==> config.mk <==
export PLATFORM = asap7
export DESIGN_NAME = gpio_run_controller_flat
export DESIGN_NICKNAME = d
export VERILOG_FILES = /design/src/rtl/gpio_run_controller_pkg.sv /design/src/rtl/gpio_run_controller_if.sv /design/src/rtl/gpio_run_controller_counter.sv /design/src/rtl/gpio_run_controller.sv /design/src/flat_wrapper.sv
export SDC_FILE = /design/constraint.sdc
export NUM_CORES = 1
export LEC_CHECK = 0
export ABC_AREA = 1
export ABC_CLOCK_PERIOD_IN_PS = 520
export BUFFER_PORTS_ARGS = -buffer_cell BUFx2_ASAP7_75t_R
export CAP_MARGIN = 40
export CELL_PAD_IN_SITES_DETAIL_PLACEMENT = 0
export CELL_PAD_IN_SITES_GLOBAL_PLACEMENT = 1
export CORE_MARGIN = 2
export CORE_UTILIZATION = 37
export CORNER = WC
export DETAILED_ROUTE_END_ITERATION = 10
export PLACE_DENSITY = 0.87
export SYNTH_ARGS = -nofsm -noshare
export SYNTH_HDL_FRONTEND = slang
export SYNTH_SLANG_ARGS = --single-unit
==> constraint.sdc <==
# times in ps, capacitances in fF
create_clock -name clk -period 520 [get_ports clk]
set_clock_uncertainty 10 [all_clocks]
set_input_delay 0 -clock clk [delete_from_list [all_inputs] [get_ports clk]]
set_output_delay 0 -clock clk [all_outputs]
set_load 1 [all_outputs]
==> src/rtl/gpio_run_controller_pkg.sv <==
// Shared types and constants for the GPIO-driven core run controller.
package run_ctrl_pkg;

  typedef enum logic [2:0] {
    S_IDLE  = 3'd0,
    S_LOAD  = 3'd1,
    S_ARMED = 3'd2,
    S_RUN   = 3'd3,
    S_DONE  = 3'd4
  } run_state_e;

  localparam logic [1:0] ST_NONE    = 2'd0;
  localparam logic [1:0] ST_PASS    = 2'd1;
  localparam logic [1:0] ST_FAIL    = 2'd2;
  localparam logic [1:0] ST_TIMEOUT = 2'd3;

  localparam int CTRL_LOAD = 1;
  localparam int CTRL_RUN  = 0;

endpackage

==> src/rtl/gpio_run_controller_if.sv <==
// Core data-store observation port seen by the run controller.
interface gpio_run_controller_if #(
  parameter int XLEN = 32
);
  // st_valid is a one-cycle strobe per store; there is no ready, the
  // observer always accepts and never back-pressures the core.
  logic            st_valid;
  logic [XLEN-1:0] st_addr;
  logic [XLEN-1:0] st_data;

  modport master (output st_valid, output st_addr, output st_data);
  modport slave  (input  st_valid, input  st_addr, input  st_data);
endinterface

==> src/rtl/gpio_run_controller_counter.sv <==
// Saturating run-cycle counter with clear, enable and terminal-count flag.
// Terminal-count compare exists only when GPIO_RUN_CTRL_TIMEOUT_EN is defined.
module run_cycle_counter #(
  parameter int XLEN           = 32,
  parameter int TIMEOUT_CYCLES = 1100
) (
  input  logic            clk,
  input  logic            rst_n,
  input  logic            clr_i,
  input  logic            en_i,
  output logic [XLEN-1:0] cnt_o,
  output logic            tc_o
);

  logic [XLEN-1:0] cnt_q, cnt_d;

  always_comb begin
    cnt_d = cnt_q;
    if (clr_i) begin
      cnt_d = '0;
    end else if (en_i && (cnt_q != '1)) begin
      cnt_d = cnt_q + XLEN'(1);
    end
  end

  always_ff @(posedge clk or negedge rst_n) begin
    if (!rst_n) begin
      cnt_q <= '0;
    end else begin
      cnt_q <= cnt_d;
    end
  end

  assign cnt_o = cnt_q;

`ifdef GPIO_RUN_CTRL_TIMEOUT_EN
  // Flag the last permitted run cycle so the stop lands after exactly
  // TIMEOUT_CYCLES cycles of core_en.
  localparam logic [XLEN-1:0] TC_VAL = XLEN'(TIMEOUT_CYCLES - 1);
  assign tc_o = (cnt_q == TC_VAL);
`else
  localparam int unused_timeout = TIMEOUT_CYCLES;
  assign tc_o = 1'b0;
`endif

endmodule

==> src/rtl/gpio_run_controller.sv <==
// Sequences core reset/enable from GPIO control words and detects pass/fail
// stores. Watchdog stop is built only with GPIO_RUN_CTRL_TIMEOUT_EN defined.
module gpio_run_controller
  import run_ctrl_pkg::*;
#(
  parameter int TIMEOUT_CYCLES = 1100,
  parameter int XLEN           = 32
) (
  input  logic                  clk,
  input  logic                  rst_n,
  input  logic [XLEN-1:0]       GPIO0_R0_CH1,
  input  logic [XLEN-1:0]       GPIO0_R0_CH2,
  input  logic [XLEN-1:0]       GPIO0_R1_CH1,
  input  logic [XLEN-1:0]       GPIO0_R1_CH2,
  gpio_run_controller_if.slave  st,
  output logic                  core_rst_n,
  output logic                  core_en,
  output logic [XLEN-1:0]       pc_init,
  output logic [XLEN-1:0]       mem_offset,
  output logic [XLEN-1:0]       cycle_count,
  output logic [1:0]            status,
  output logic                  STOP_sim,
  output run_state_e            dbg_state_o
);

  logic [1:0]      ctrl_q;
  run_state_e      state_q, state_d;
  logic [1:0]      status_q, status_d;
  logic [XLEN-1:0] mem_offset_q, pc_init_q, succ_q;
  logic            cnt_clr, cnt_en, cnt_tc;
  logic            store_hit;
  logic            unused_ctrl_hi;

  assign unused_ctrl_hi = ^GPIO0_R0_CH1[XLEN-1:2];

  always_comb begin
    state_d   = state_q;
    status_d  = status_q;
    store_hit = st.st_valid && (st.st_addr == mem_offset_q);
    // Load overrides every other decision, including a store in the same cycle.
    if (ctrl_q[CTRL_LOAD]) begin
      state_d = S_LOAD;
    end else begin
      case (state_q)
        S_IDLE:  state_d = S_IDLE;
        S_LOAD:  state_d = S_ARMED;
        S_ARMED: if (ctrl_q[CTRL_RUN]) state_d = S_RUN;
        S_RUN: begin
          if (store_hit) begin
            state_d  = S_DONE;
            status_d = (st.st_data == succ_q) ? ST_PASS : ST_FAIL;
          end else if (cnt_tc) begin
            state_d  = S_DONE;
            status_d = ST_TIMEOUT;
          end else if (!ctrl_q[CTRL_RUN]) begin
            state_d = S_ARMED;
          end
        end
        S_DONE:  state_d = S_DONE;
        default: state_d = S_IDLE;
      endcase
    end
    if (state_q == S_LOAD) begin
      status_d = ST_NONE;
    end
  end

  always_ff @(posedge clk or negedge rst_n) begin
    if (!rst_n) begin
      ctrl_q       <= 2'b00;
      state_q      <= S_IDLE;
      status_q     <= ST_NONE;
      mem_offset_q <= '0;
      pc_init_q    <= '0;
      succ_q       <= '0;
    end else begin
      ctrl_q   <= GPIO0_R0_CH1[1:0];
      state_q  <= state_d;
      status_q <= status_d;
      if (state_q == S_LOAD) begin
        mem_offset_q <= GPIO0_R0_CH2;
        pc_init_q    <= GPIO0_R1_CH1;
        succ_q       <= GPIO0_R1_CH2;
      end
    end
  end

  assign cnt_clr = (state_q == S_LOAD);
  assign cnt_en  = (state_q == S_RUN);

  run_cycle_counter #(
    .XLEN           (XLEN),
    .TIMEOUT_CYCLES (TIMEOUT_CYCLES)
  ) u_counter (
    .clk   (clk),
    .rst_n (rst_n),
    .clr_i (cnt_clr),
    .en_i  (cnt_en),
    .cnt_o (cycle_count),
    .tc_o  (cnt_tc)
  );

  assign core_rst_n  = (state_q != S_IDLE) && (state_q != S_LOAD);
  assign core_en     = (state_q == S_RUN);
  assign STOP_sim    = (state_q == S_DONE);
  assign status      = status_q;
  assign pc_init     = pc_init_q;
  assign mem_offset  = mem_offset_q;
  assign dbg_state_o = state_q;

endmodule
==> src/flat_wrapper.sv <==
// flat-port wrapper written by rule: the top's interface ports become plain ports
module gpio_run_controller_flat import run_ctrl_pkg::*;
#(
  parameter int TIMEOUT_CYCLES = 1100,
  parameter int XLEN           = 32
)
  (clk, rst_n, GPIO0_R0_CH1, GPIO0_R0_CH2, GPIO0_R1_CH1, GPIO0_R1_CH2, core_rst_n, core_en, pc_init, mem_offset, cycle_count, status, STOP_sim, dbg_state_o, st_st_valid, st_st_addr, st_st_data);
  gpio_run_controller_if #(.XLEN(XLEN)) st_i ();
  input  logic clk;
  input  logic rst_n;
  input  logic [XLEN-1:0] GPIO0_R0_CH1;
  input  logic [XLEN-1:0] GPIO0_R0_CH2;
  input  logic [XLEN-1:0] GPIO0_R1_CH1;
  input  logic [XLEN-1:0] GPIO0_R1_CH2;
  output logic core_rst_n;
  output logic core_en;
  output logic [XLEN-1:0] pc_init;
  output logic [XLEN-1:0] mem_offset;
  output logic [XLEN-1:0] cycle_count;
  output logic [1:0] status;
  output logic STOP_sim;
  output run_state_e dbg_state_o;
  input wire logic [$bits(st_i.st_valid)-1:0] st_st_valid;
  input wire logic [$bits(st_i.st_addr)-1:0] st_st_addr;
  input wire logic [$bits(st_i.st_data)-1:0] st_st_data;
  assign st_i.st_valid = st_st_valid;
  assign st_i.st_addr = st_st_addr;
  assign st_i.st_data = st_st_data;
  gpio_run_controller #(.TIMEOUT_CYCLES(TIMEOUT_CYCLES), .XLEN(XLEN)) u_core (.clk(clk), .rst_n(rst_n), .GPIO0_R0_CH1(GPIO0_R0_CH1), .GPIO0_R0_CH2(GPIO0_R0_CH2), .GPIO0_R1_CH1(GPIO0_R1_CH1), .GPIO0_R1_CH2(GPIO0_R1_CH2), .st(st_i), .core_rst_n(core_rst_n), .core_en(core_en), .pc_init(pc_init), .mem_offset(mem_offset), .cycle_count(cycle_count), .status(status), .STOP_sim(STOP_sim), .dbg_state_o(dbg_state_o));
endmodule
==> results of run 1 <==
critical path, cell delays in order (launching register included):
cell,delay [ps]
DFFASRHQNx1,111
INVx2,30
AND3x4,54
NAND2x2,28
NOR2x2,28
BUFx2,49
AND3x1,67
AND3x1,51
NAND2x1,16
NAND2x1,17
power by group through the flow:
| stage | sequential (mW) | combinational (mW) | clock, mW |
|---|---|---|---|
| after global placement | 0.275 | 0.266 | 0 |
| final | 0.275 | 0.354 | 0.238 |
| after global routing | 0.277 | 0.370 | 0.247 |
| after detailed placement | 0.276 | 0.268 | 0 |
| after CTS | 0.272 | 0.322 | 0.238 |
| after floorplan | 0.272 | 0.196 | 0 |
worst paths after layout:
check                                                       start                                endpoint  slack [ps]
min                                                   st_st_valid       u_core.dbg_state_o[0]$_DFFE_PN0P_           5
min in group asynchronous                                   rst_n       u_core.mem_offset[23]$_DFFE_PN0P_          21
min reg2reg                u_core.u_counter.cnt_o[11]$_DFFE_PN0P_  u_core.u_counter.cnt_o[11]$_DFFE_PN0P_          80
max reg2reg                 u_core.u_counter.cnt_o[2]$_DFFE_PN0P_  u_core.u_counter.cnt_o[25]$_DFFE_PN0P_          20
max in group asynchronous                                   rst_n          u_core.pc_init[13]$_DFFE_PN0P_         378
max                         u_core.u_counter.cnt_o[2]$_DFFE_PN0P_  u_core.u_counter.cnt_o[25]$_DFFE_PN0P_          20
flip-flops by register name, indices dropped and copies added, names as in the netlist:
name and cells:
u_core.dbg_state_o 3, u_core.u_counter.cnt_o 32, u_core.succ_q 32, u_core.mem_offset 32, u_core.pc_init 32, u_core.status 2
u_core.ctrl_q 2
timing repair:
item / CTS / global route
hold endpoints to repair: 200 / 116
hold buffers: 288 / 220
setup endpoints to repair: 0 / 0
logic make-up after synthesis:
group | count (synthesis) | synth area share
buffers and inverters | 156 | 0.06663
other | 1 | 0.0003634
XOR/XNOR | 85 | 0.1133
AO/OA/AOI/OAI | 185 | 0.1566
flip-flops | 135 | 0.4252
AND/OR/NAND/NOR | 304 | 0.2379
metal layers:
layer,share of wire,up-vias
M1,-,4439
M2,0.31,6141
M3,0.48,917
M4,0.14,211
M5,0.070,0
M6,0,0
M7,0,-
through the flow:
stage | utilization | hold slack [ps] | setup TNS (ps) | setup WS (ps) | instances
finish | 0.5997 | 5.406 | 0 | 20.36 | 1936
global route | 0.5997 | 1.889 | 0 | 4.076 | 1936
CTS | 0.5496 | -112.3 | 0 | 20.45 | 1716
detailed placement | 0.4673 | -2.402 | 0 | 25.06 | 1396
global placement | 0.4673 | -2.333 | 0 | 28.76 | 1396
floorplan | - | -38.25 | -315.6 | -20.17 | 1000
cell usage in the layout, fill, tap and decap left out, drive strengths merged, types with 6 or more instances in the layout:
cell type,n
NAND2,70
AOI21,17
OAI21,24
AND4,11
XOR2,60
NOR2,173
INV,141
OAI22,20
DFFASRHQN,135
OR3,7
TIEHI,135
BUF,817
AO21,114
NAND3,17
OA21,6
XNOR2,25
AND3,13
AND2,10
area by class of cell:
| cell class | instances | area (um2) |
|---|---|---|
| multi-input cells | 574 | 61.28 |
| fillers | 1433 | 128.3 |
| well taps | 132 | 3.849 |
| flip-flops and latches | 135 | 51.18 |
| clock inverters | 15 | 1.910 |
| repair buffers | 800 | 58.93 |
| tie cells | 135 | 5.905 |
| inverters | 128 | 5.745 |
| clock buffers | 17 | 3.368 |
==> metrics.md, run 1 <==
| Metric | Value |
|---|---|
| Status | finished, final reports clean |
| DR pass1 iterations | 6 |
| # diodes | 0 |
| CTS Sinks | 135 |
| Worst r2r path cells | 9 |
| Port-buffer cells | 268 |
| Gpl congestion | 0.5764 |
| M3 usage in global routing | 0.1589 |
| Initial Utilization | 0.3756 |
| Cell with the most instances after synthesis | NOR2x1 |
| Count of state elements after synthesis | 135 |
| Die W | 22.04 um |
| Tcrit/Tclk final | 0.9608 |
| Synth Cell Area | 120.4 um2 |
| Vias | 11.71k |
| CTS root buf | BUFx4 |
| Vias in the first global route | 9870 |
| VDD IR max | 1.888 mV |
| Crit end category | flip-flop |
| Cell taking the most area after synthesis | DFFASRHQNx1 |
| Post-layout nets | 1986 |
| Worst slew pin tran | 197.9 ps |
| CTS Buf Count | 17 |
| # DRC | 0 |
| First-pass GRT wire length | 5.206 mm |
| Max Cap Viol | 0 |
| Floorplan row count | 66 |
| Hold Path Class | primary input to flip-flop |
| Gr ovfl total | 0 |
| Critical Path RT | 606 ps |
| Post-route ant nets | 0 |
| CTS tree | built |
| Worst-path clk slew | 25 ps |
| Area grow syn2layout | 59.66% |
| Syn_area_per_cell | 0.1390 um2 |
| Setup bufs post-CTS | 0 |
| Drt total wl | 3.973 mm |
| Placed instance area | 149.8 um2 |
| Top-level port count | 299 |
| Die Y | 22.04 um |
| Worst Hold Depth | 9 |
| Leak Pwr | 1986 nW |
| Sequential fraction of the synthesis area | 0.4252 |
| WL M2 | 1.250 mm |
| Finished Cell Area | 192.2 um2 |
| GRT busiest layer | M2 |
| Sw Pwr | 0.3158 mW |
| Detail Route M4 WL | 538 um |
| Power density cells | 4509 nW/um2 |
| Final-report hold violation count | 0 |
| Critical path peak fanout | 7 |
| Cells after synthesis | 866 |
| Worst slew margin | 0.3817 |
| Synth async-reset ratio | 1.000 |
| Core ar. | 320.4 um2 |
| Type of origin of the critical path | flip-flop |
| Area contributors post-synth | DFFASRHQNx1 (43%), NOR2x1 (13%), AO21x1 (8.3%) |
| Sequential Power Share | 0.317 |
| Post-DR vias/cell | 6.048 |
| DRT iter0 DRCs | 238 |
| Clock Power Share | 0.274 |
| Max-slew violations | 0 |
| Layout cell share with drive strength beyond 1 | 0.5266 |
| Fmax | 2.001 GHz |
| Final setup violation count | 0 |
| Die footprint | 485.5 um2 |
| M3 Wirelength | 1.906 mm |
| DP HPWL | 2.476 mm |
| Library cells used by synthesis | 29 |
| Grt M2 use | 0.1691 |
| GR Util All Layers | 0.08512 |
| WS Path Type | flip-flop to flip-flop |
| Overall power | 0.8664 mW |
| Post-synth top cells | NOR2x1 (172), DFFASRHQNx1 (135), INVx1 (121), AO21x1 (114), NAND2x1 (63) |
| Comb power frac | 0.409 |
| H-tree Lvls | 4 |
| Clk buf depth | 2 |
| RSZ-0062 raised after global routing | false |
| Top FF cell, synth | DFFASRHQNx1 |
| Switching portion of total power | 0.3645 |
| Top-area cell type share of the netlist area | 0.4252 |
| Clock latency on the worst-skew pair | 131 ps |
| Yosys warning total | 1 |
| Largest net degree at the start of global routing | 79 |
| WP data arrival | 585 ps |
| Pint | 0.5486 mW |
| Min Tclk post-route | 499.6 ps |
| M4 Use GR | 0.05004 |
| Avg WL per Cell | 2.052 um |
(Power assumes the default switching activity.)
==> run 2, diff against run 1 <==
--- a/config.mk
+++ b/config.mk
@@ -8,9 +8,9 @@
 export ABC_AREA = 1
 export ABC_CLOCK_PERIOD_IN_PS = 520
 export BUFFER_PORTS_ARGS = -buffer_cell BUFx2_ASAP7_75t_R
-export CAP_MARGIN = 40
 export CELL_PAD_IN_SITES_DETAIL_PLACEMENT = 0
 export CELL_PAD_IN_SITES_GLOBAL_PLACEMENT = 1
+export CORE_ASPECT_RATIO = 2
 export CORE_MARGIN = 2
 export CORE_UTILIZATION = 37
 export CORNER = WC
==> run 2 against run 1 <==
Final cell count down 2.2%. Sequential share of layout area is 0.34 points higher. Routed wire length shrank 2.2%. Register-to-register slack lost 5 ps. Sequential power barely moved. Clock-buffer cell count up 2. Final area down 1.3%. Critical path type unchanged. Critical endpoint unchanged. Highest routed layer unchanged.
==> metrics.md, run 2 (synthesis results as in run 1) <==
| Metric | Value |
|---|---|
| Finished Layout Cells | 1894 (-2.2%) |
| Layout cell share with drive strength beyond 1 | 0.5000 (-0.02661) |
| Critical Path RT | 587 ps (-19 ps) |
| CTS Sinks | 135 (unchanged) |
| Worst slew pin tran | 173.6 ps (-24.27 ps) |
| Leak Pwr | 1955 nW (-1.6%) |
| Fmax | 1.982 GHz (-0.96%) |
| Die W | 16.75 um (-24%) |
| Hold Path Sink | u_core.status[1]$_DFFE_PN0P_ |
| Gr ovfl total | 0 (unchanged) |
| Post-layout nets | 1890 (-4.8%) |
| Core ar. | 318.6 um2 (-0.56%) |
| Reg2reg start | u_core.u_counter.cnt_o[2]$_DFFE_PN0P_ |
| Power density cells | 5001 nW/um2 (+11%) |
| Max Cap Viol | 0 (unchanged) |
| # DRC | 0 (unchanged) |
| Setup bufs post-CTS | 0 (unchanged) |
| Clock latency on the worst-skew pair | 115 ps (-16 ps) |
| Die footprint | 494.3 um2 (+1.8%) |
| DP HPWL | 2.692 mm (+8.7%) |
| CTS tree | built |
| Gpl congestion | 0.5967 (+3.5%) |
| Overall power | 0.9491 mW (+9.5%) |
| Commonest non-fill, non-tap cell in the layout | BUFx2 |
| Reg2reg end | u_core.u_counter.cnt_o[25]$_DFFE_PN0P_ |
| Tcrit/Tclk final | 0.9701 (+0.009283) |
| Final-report hold violation count | 0 (unchanged) |
| WP data arrival | 572 ps (-14 ps) |
| Avg WL per Cell | 2.052 um (about the same) |
| VDD IR max | 2.366 mV (+25%) |
| Top-level port count | 299 (unchanged) |
| # diodes | 0 (unchanged) |
| Drt total wl | 3.887 mm (-2.2%) |
| Post-route ant nets | 0 (unchanged) |
| # placed instances | 1459 (+4.5%) |
| Hold Path Class | primary input to flip-flop |
| Port-buffer cells | 268 (unchanged) |
| Crit end category | flip-flop |
| Reg-to-reg setup timing slack | 16 ps (-5 ps) |
| Clk buf depth | 2 (unchanged) |
| Most frequent cells in the layout | BUFx2 (692), NOR2x1 (171), DFFASRHQNx1 (135), TIEHIx1 (135), INVx1 (121) |
| CTS root buf | BUFx8 |
| Worst-path clk slew | 20 ps (-5 ps) |
| Die Y | 29.51 um (+34%) |
| GR Util All Layers | 0.08672 (+0.001597) |
| DRT iter0 DRCs | 241 (+1.3%) |
| CTS Buf Count | 17 (unchanged) |
| Vias | 11.06k (-5.5%) |
| Final setup violation count | 0 (unchanged) |
| Largest net degree at the start of global routing | 67 (-15%) |
| Hold Path Origin | st_st_valid |
| WS Path Type | flip-flop to flip-flop |
| Worst slew margin | 0.4576 (+0.07586) |
| Worst Hold Depth | 6 (-3) |
| First-pass GRT wire length | 5.421 mm (+4.1%) |
| Type of origin of the critical path | flip-flop |
| Min Tclk post-route | 504.5 ps (+4.827 ps) |
| Floorplan row count | 93 (+41%) |
| RSZ-0062 raised after global routing | true |
| Initial Utilization | 0.3777 (+0.002113) |
| Area grow syn2layout | 57.66% |
| Finished Cell Area | 189.8 um2 (-1.3%) |
| Status | finished, final reports clean |
| Critical path peak fanout | 17 (+10) |
| H-tree Lvls | 4 (unchanged) |
| Worst r2r path cells | 10 (+1) |
| Vias in the first global route | 10.18k (+3.1%) |
| Placed instance area | 151.9 um2 (+1.5%) |
| Post-DR vias/cell | 5.839 (-3.4%) |
| DR pass1 iterations | 4 (-2) |
| Max-slew violations | 0 (unchanged) |
## run 2: final cells by class
| class | count | area (um2) |
|---|---|---|
| well taps | 186 | 5.424 |
| clock buffers | 19 | 5.715 |
| tie cells | 135 | 5.905 |
| multi-input cells | 574 | 61.28 |
| flip-flops and latches | 135 | 51.18 |
| repair buffers | 704 | 51.90 |
| inverters | 128 | 5.745 |
| fillers | 1447 | 128.9 |
| clock inverters | 13 | 2.610 |
## run 2: power by group
part	leakage, nW	switching [mW]	internal, mW
Sequential	299	0.0395	0.235
Combinational	1500	0.154	0.186
Clock	152	0.132	0.200
## run 2: how the worst max path moves through the flow
| stage | from | to | depth (start not counted) |
|---|---|---|---|
| 2_1_floorplan | u_core.u_counter.cnt_o[1]$_DFFE_PN0P_ | u_core.u_counter.cnt_o[14]$_DFFE_PN0P_ | 10 |
| 4_1_cts | u_core.u_counter.cnt_o[2]$_DFFE_PN0P_ | u_core.u_counter.cnt_o[17]$_DFFE_PN0P_ | 10 |
| 3_5_place_dp | u_core.u_counter.cnt_o[2]$_DFFE_PN0P_ | u_core.u_counter.cnt_o[4]$_DFFE_PN0P_ | 10 |
| 6_report | u_core.u_counter.cnt_o[2]$_DFFE_PN0P_ | u_core.u_counter.cnt_o[25]$_DFFE_PN0P_ | 10 |
| 3_3_place_gp | u_core.u_counter.cnt_o[2]$_DFFE_PN0P_ | u_core.u_counter.cnt_o[17]$_DFFE_PN0P_ | 10 |
| 5_1_grt | u_core.u_counter.cnt_o[2]$_DFFE_PN0P_ | u_core.u_counter.cnt_o[2]$_DFFE_PN0P_ | 10 |
## run 2: what timing repair did
action / 4_1_cts / 5_1_grt
endpoints found under the hold margin: 167 / 99
hold buffers: 300 / 103
setup endpoints to repair: 0 / 4
## run 2: layer usage
| metal | global-route usage | routed length, um | vias up |
|---|---|---|---|
| M1 | - | - | 4247 |
| M4 | 0.05192 | 543 | 150 |
| M3 | 0.1766 | 1944 | 754 |
| M6 | 0 | 0 | 0 |
| M2 | 0.1583 | 1186 | 5908 |
| M5 | 0.03952 | 213 | 0 |
| M7 | 0 | 0 | - |
## run 2: critical path: stages, from the launching register on
cell         delay, ps
DFFASRHQNx1        111
INVx2               31
AND3x4              54
NAND2x2             20
NOR2x2              29
INVx3               20
NOR2x2              24
AOI21x1             32
INVx3               71
OAI21x1             33
NAND2x1             26
## run 2: stage by stage
step                        util  hold slack, ps  setup TNS (ps)  setup slack [ps]
after detailed placement  0.4768          -2.774               0             15.32
after global placement    0.4768          -2.849               0             26.26
final                     0.5955           3.907               0             15.54
after CTS                 0.5719          -72.01               0             11.37
after floorplan                -          -38.25          -315.6            -20.17
after global routing      0.5955           3.355          -5.258            -2.161
==> run 3, diff against run 2 <==
--- a/config.mk
+++ b/config.mk
@@ -6,16 +6,16 @@
 export NUM_CORES = 1
 export LEC_CHECK = 0
 export ABC_AREA = 1
-export ABC_CLOCK_PERIOD_IN_PS = 520
+export ABC_CLOCK_PERIOD_IN_PS = 645
 export BUFFER_PORTS_ARGS = -buffer_cell BUFx2_ASAP7_75t_R
 export CELL_PAD_IN_SITES_DETAIL_PLACEMENT = 0
 export CELL_PAD_IN_SITES_GLOBAL_PLACEMENT = 1
 export CORE_ASPECT_RATIO = 2
 export CORE_MARGIN = 2
-export CORE_UTILIZATION = 37
+export CORE_UTILIZATION = 44
 export CORNER = WC
 export DETAILED_ROUTE_END_ITERATION = 10
-export PLACE_DENSITY = 0.87
+export PLACE_DENSITY = 0.95
 export SYNTH_ARGS = -nofsm -noshare
 export SYNTH_HDL_FRONTEND = slang
 export SYNTH_SLANG_ARGS = --single-unit
==> constraint.sdc (replaced) <==
# times in ps, capacitances in fF
create_clock -name clk -period 645 [get_ports clk]
set_clock_uncertainty 10 [all_clocks]
set_input_delay 0 -clock clk [delete_from_list [all_inputs] [get_ports clk]]
set_output_delay 0 -clock clk [all_outputs]
set_load 1 [all_outputs]
==> run 3 against run 2 <==
Combinational power is 20% lower. Hold slack worse by 3.9 ps. Flip-flop and latch count unchanged. Global-route usage up 1.3 points. Sequential power is 19% lower. Critical endpoint unchanged. Clock-buffer cell count is 4 higher. Via count rose by 1.4%.
==> metrics.md, run 3 (synthesis results as in run 1) <==
| Metric | Value |
|---|---|
| Placed instance area | 149.6 um2 (-1.5%) |
| Slowest CP cell | DFFASRHQNx1 |
| DP HPWL | 2.470 mm (-8.2%) |
| Hold Path Class | primary input to flip-flop |
| Vias in the first global route | 10.08k (-0.97%) |
| Die Y | 27.39 um (-7.2%) |
| # diodes | 0 (unchanged) |
| CTS root buf | BUFx8 |
| Critical Path Stages | 10 (unchanged) |
| RSZ-0062 raised after global routing | false |
| Crit path largest cell delay | 116 ps (+5 ps) |
| WS Path Type | flip-flop to flip-flop |
| Worst slew margin | 0.3799 (-0.07765) |
| Layout cell share with drive strength beyond 1 | 0.4926 (-0.007418) |
| Largest net degree at the start of global routing | 77 (+15%) |
| # DRC | 0 (unchanged) |
| Tcrit/Tclk final | 0.9191 (-0.05101) |
| Crit path from | u_core.u_counter.cnt_o[1]$_DFFE_PN0P_ |
| Crit path max-delay family | simple AND/OR/NAND/NOR gates |
| Post-route ant nets | 0 (unchanged) |
| VDD IR max | 1.871 mV (-21%) |
| Worst Hold Depth | 6 (unchanged) |
| CTS Buf Count | 17 (unchanged) |
| CTS tree | built |
| Clk buf depth | 2 (unchanged) |
| CP cell instances | NOR2x1, AND3x2, NAND2x2, NOR2x2, INVx3, NOR2x1, AOI21x1, INVx3, OAI21x1, NAND2x1 |
| Most frequent cells in the layout | BUFx2 (674), NOR2x1 (172), DFFASRHQNx1 (135), TIEHIx1 (135), INVx1 (121) |
| Clock latency on the worst-skew pair | 115 ps (about the same) |
| # placed instances | 1422 (-2.5%) |
| Setup bufs post-CTS | 0 (unchanged) |
| GR Util All Layers | 0.09952 (+0.01280) |
| Hold Path Origin | st_st_valid |
| Type of origin of the critical path | flip-flop |
| Reg2reg start | u_core.u_counter.cnt_o[1]$_DFFE_PN0P_ |
| Vias | 11.21k (+1.4%) |
| Core ar. | 269.6 um2 (-15%) |
| WP data arrival | 659 ps (+87 ps) |
| Floorplan row count | 86 (-7.5%) |
| Worst r2r path cells | 10 (unchanged) |
| Gr ovfl total | 0 (unchanged) |
| Commonest non-fill, non-tap cell in the layout | BUFx2 |
| Power density cells | 4096 nW/um2 (-18%) |
| Finished Layout Cells | 1857 (-2.0%) |
| Hold-fix buffers at CTS | 294 (-2.0%) |
| Final-report hold violation count | 0 (unchanged) |
| DRT iter0 DRCs | 281 (+17%) |
| Max-slew violations | 0 (unchanged) |
| Worst-path clk slew | 18 ps (-2 ps) |
| Crit end category | flip-flop |
| Finished Cell Area | 186.2 um2 (-1.9%) |
| Avg WL per Cell | 2.133 um (+3.9%) |
| Post-DR vias/cell | 6.038 (+3.4%) |
| CTS Sinks | 135 (unchanged) |
| Post-layout nets | 1867 (-1.2%) |
| First-pass GRT wire length | 5.463 mm (+0.77%) |
| Leak Pwr | 1912 nW (-2.2%) |
| Drt total wl | 3.961 mm (+1.9%) |
| H-tree Lvls | 4 (unchanged) |
| Port-buffer cells | 268 (unchanged) |
| Worst slew pin tran | 198.4 ps (+24.85 ps) |
| Initial Utilization | 0.4465 (+0.06874) |
| Fmax | 1.687 GHz (-15%) |
| Min Tclk post-route | 592.8 ps (+88.36 ps) |
| Setup TNS | 0 ps (unchanged) |
| Die footprint | 429.8 um2 (-13%) |
| Max Cap Viol | 0 (unchanged) |
| Status | finished, final reports clean |
| Gpl congestion | 0.5852 (-1.9%) |
| Top-level port count | 299 (unchanged) |
| Final setup violation count | 0 (unchanged) |
| Filler cells | 1134 (-22%) |
| Area grow syn2layout | 54.72% |
| Worst path buffer plus inverter count | 2 (-1) |
| Critical path peak fanout | 17 (unchanged) |
| DR pass1 iterations | 4 (unchanged) |
| Die W | 15.69 um (-6.3%) |
| Critical Path RT | 711 ps (+124 ps) |
run 3: changes by cell type in the layout (fill, tap and decap cells not counted), moves of 3 or more:
| cell | previous run | this run |
|---|---|---|
| INVx6 | 5 | 1 |
| INVx3 | 3 | 8 |
| CKINVDCx6p67 | 3 | 0 |
| BUFx5 | 3 | 0 |
| BUFx2 | 692 | 674 |
run 3: stage by stage:
step	power [mW]	hold slack (ps)	worst slack, ps	util
after CTS	0.7438	-91.36	56.87	0.6613
final	0.7627	0.004913	52.17	0.6908
after detailed placement	0.4368	-2.744	62.72	0.5550
after global placement	0.4336	-2.866	75.91	0.5550
after floorplan	0.3768	-38.25	89.60	-
after global routing	0.7852	0.6375	27.17	0.6908
run 3: where the power goes:
group          internal, mW  total, mW  switching (mW)
clock network         0.169      0.263          0.0940
logic                 0.148      0.275           0.125
registers             0.190      0.224          0.0346
run 3: final cells by class:
cell class	instances	area, um2	area share
repair buffers	681	50.14	0.2693
clock buffers	23	6.371	0.03422
inverters	128	5.745	0.03085
multi-input cells	574	61.12	0.3282
clock inverters	9	0.7436	0.003993
tie cells	135	5.905	0.03171
well taps	172	5.016	0.02693
flip-flops and latches	135	51.18	0.2748
run 3: metal layers:
metal | up-vias | global-route usage | part of all wire | routed length (um)
M4 | 90 | 0.07794 | 0.20 | 774
M2 | 5892 | 0.2067 | 0.31 | 1245
M1 | 4201 | - | - | -
M3 | 1027 | 0.1841 | 0.46 | 1833
M7 | - | 0 | 0 | 0
M6 | 0 | 0 | 0 | 0
M5 | 2 | 0.02315 | 0.027 | 107
run 3: worst paths after layout:
check                                                               to  slack, ps
worst max-delay path            u_core.u_counter.cnt_o[25]$_DFFE_PN0P_         52
max in group asynchronous            u_core.mem_offset[30]$_DFFE_PN0P_        525
worst min register to register  u_core.u_counter.cnt_o[11]$_DFFE_PN0P_         80
min in group asynchronous       u_core.u_counter.cnt_o[12]$_DFFE_PN0P_         20
worst max register to register  u_core.u_counter.cnt_o[25]$_DFFE_PN0P_         52
worst min-delay path                      u_core.status[1]$_DFFE_PN0P_      0.005
run 3: worst min-delay path: stages:
cell     delay (ps)
BUFx2            20
BUFx2            30
BUFx2            33
NAND3x1          21
AOI21x1          25
AOI21x1          16
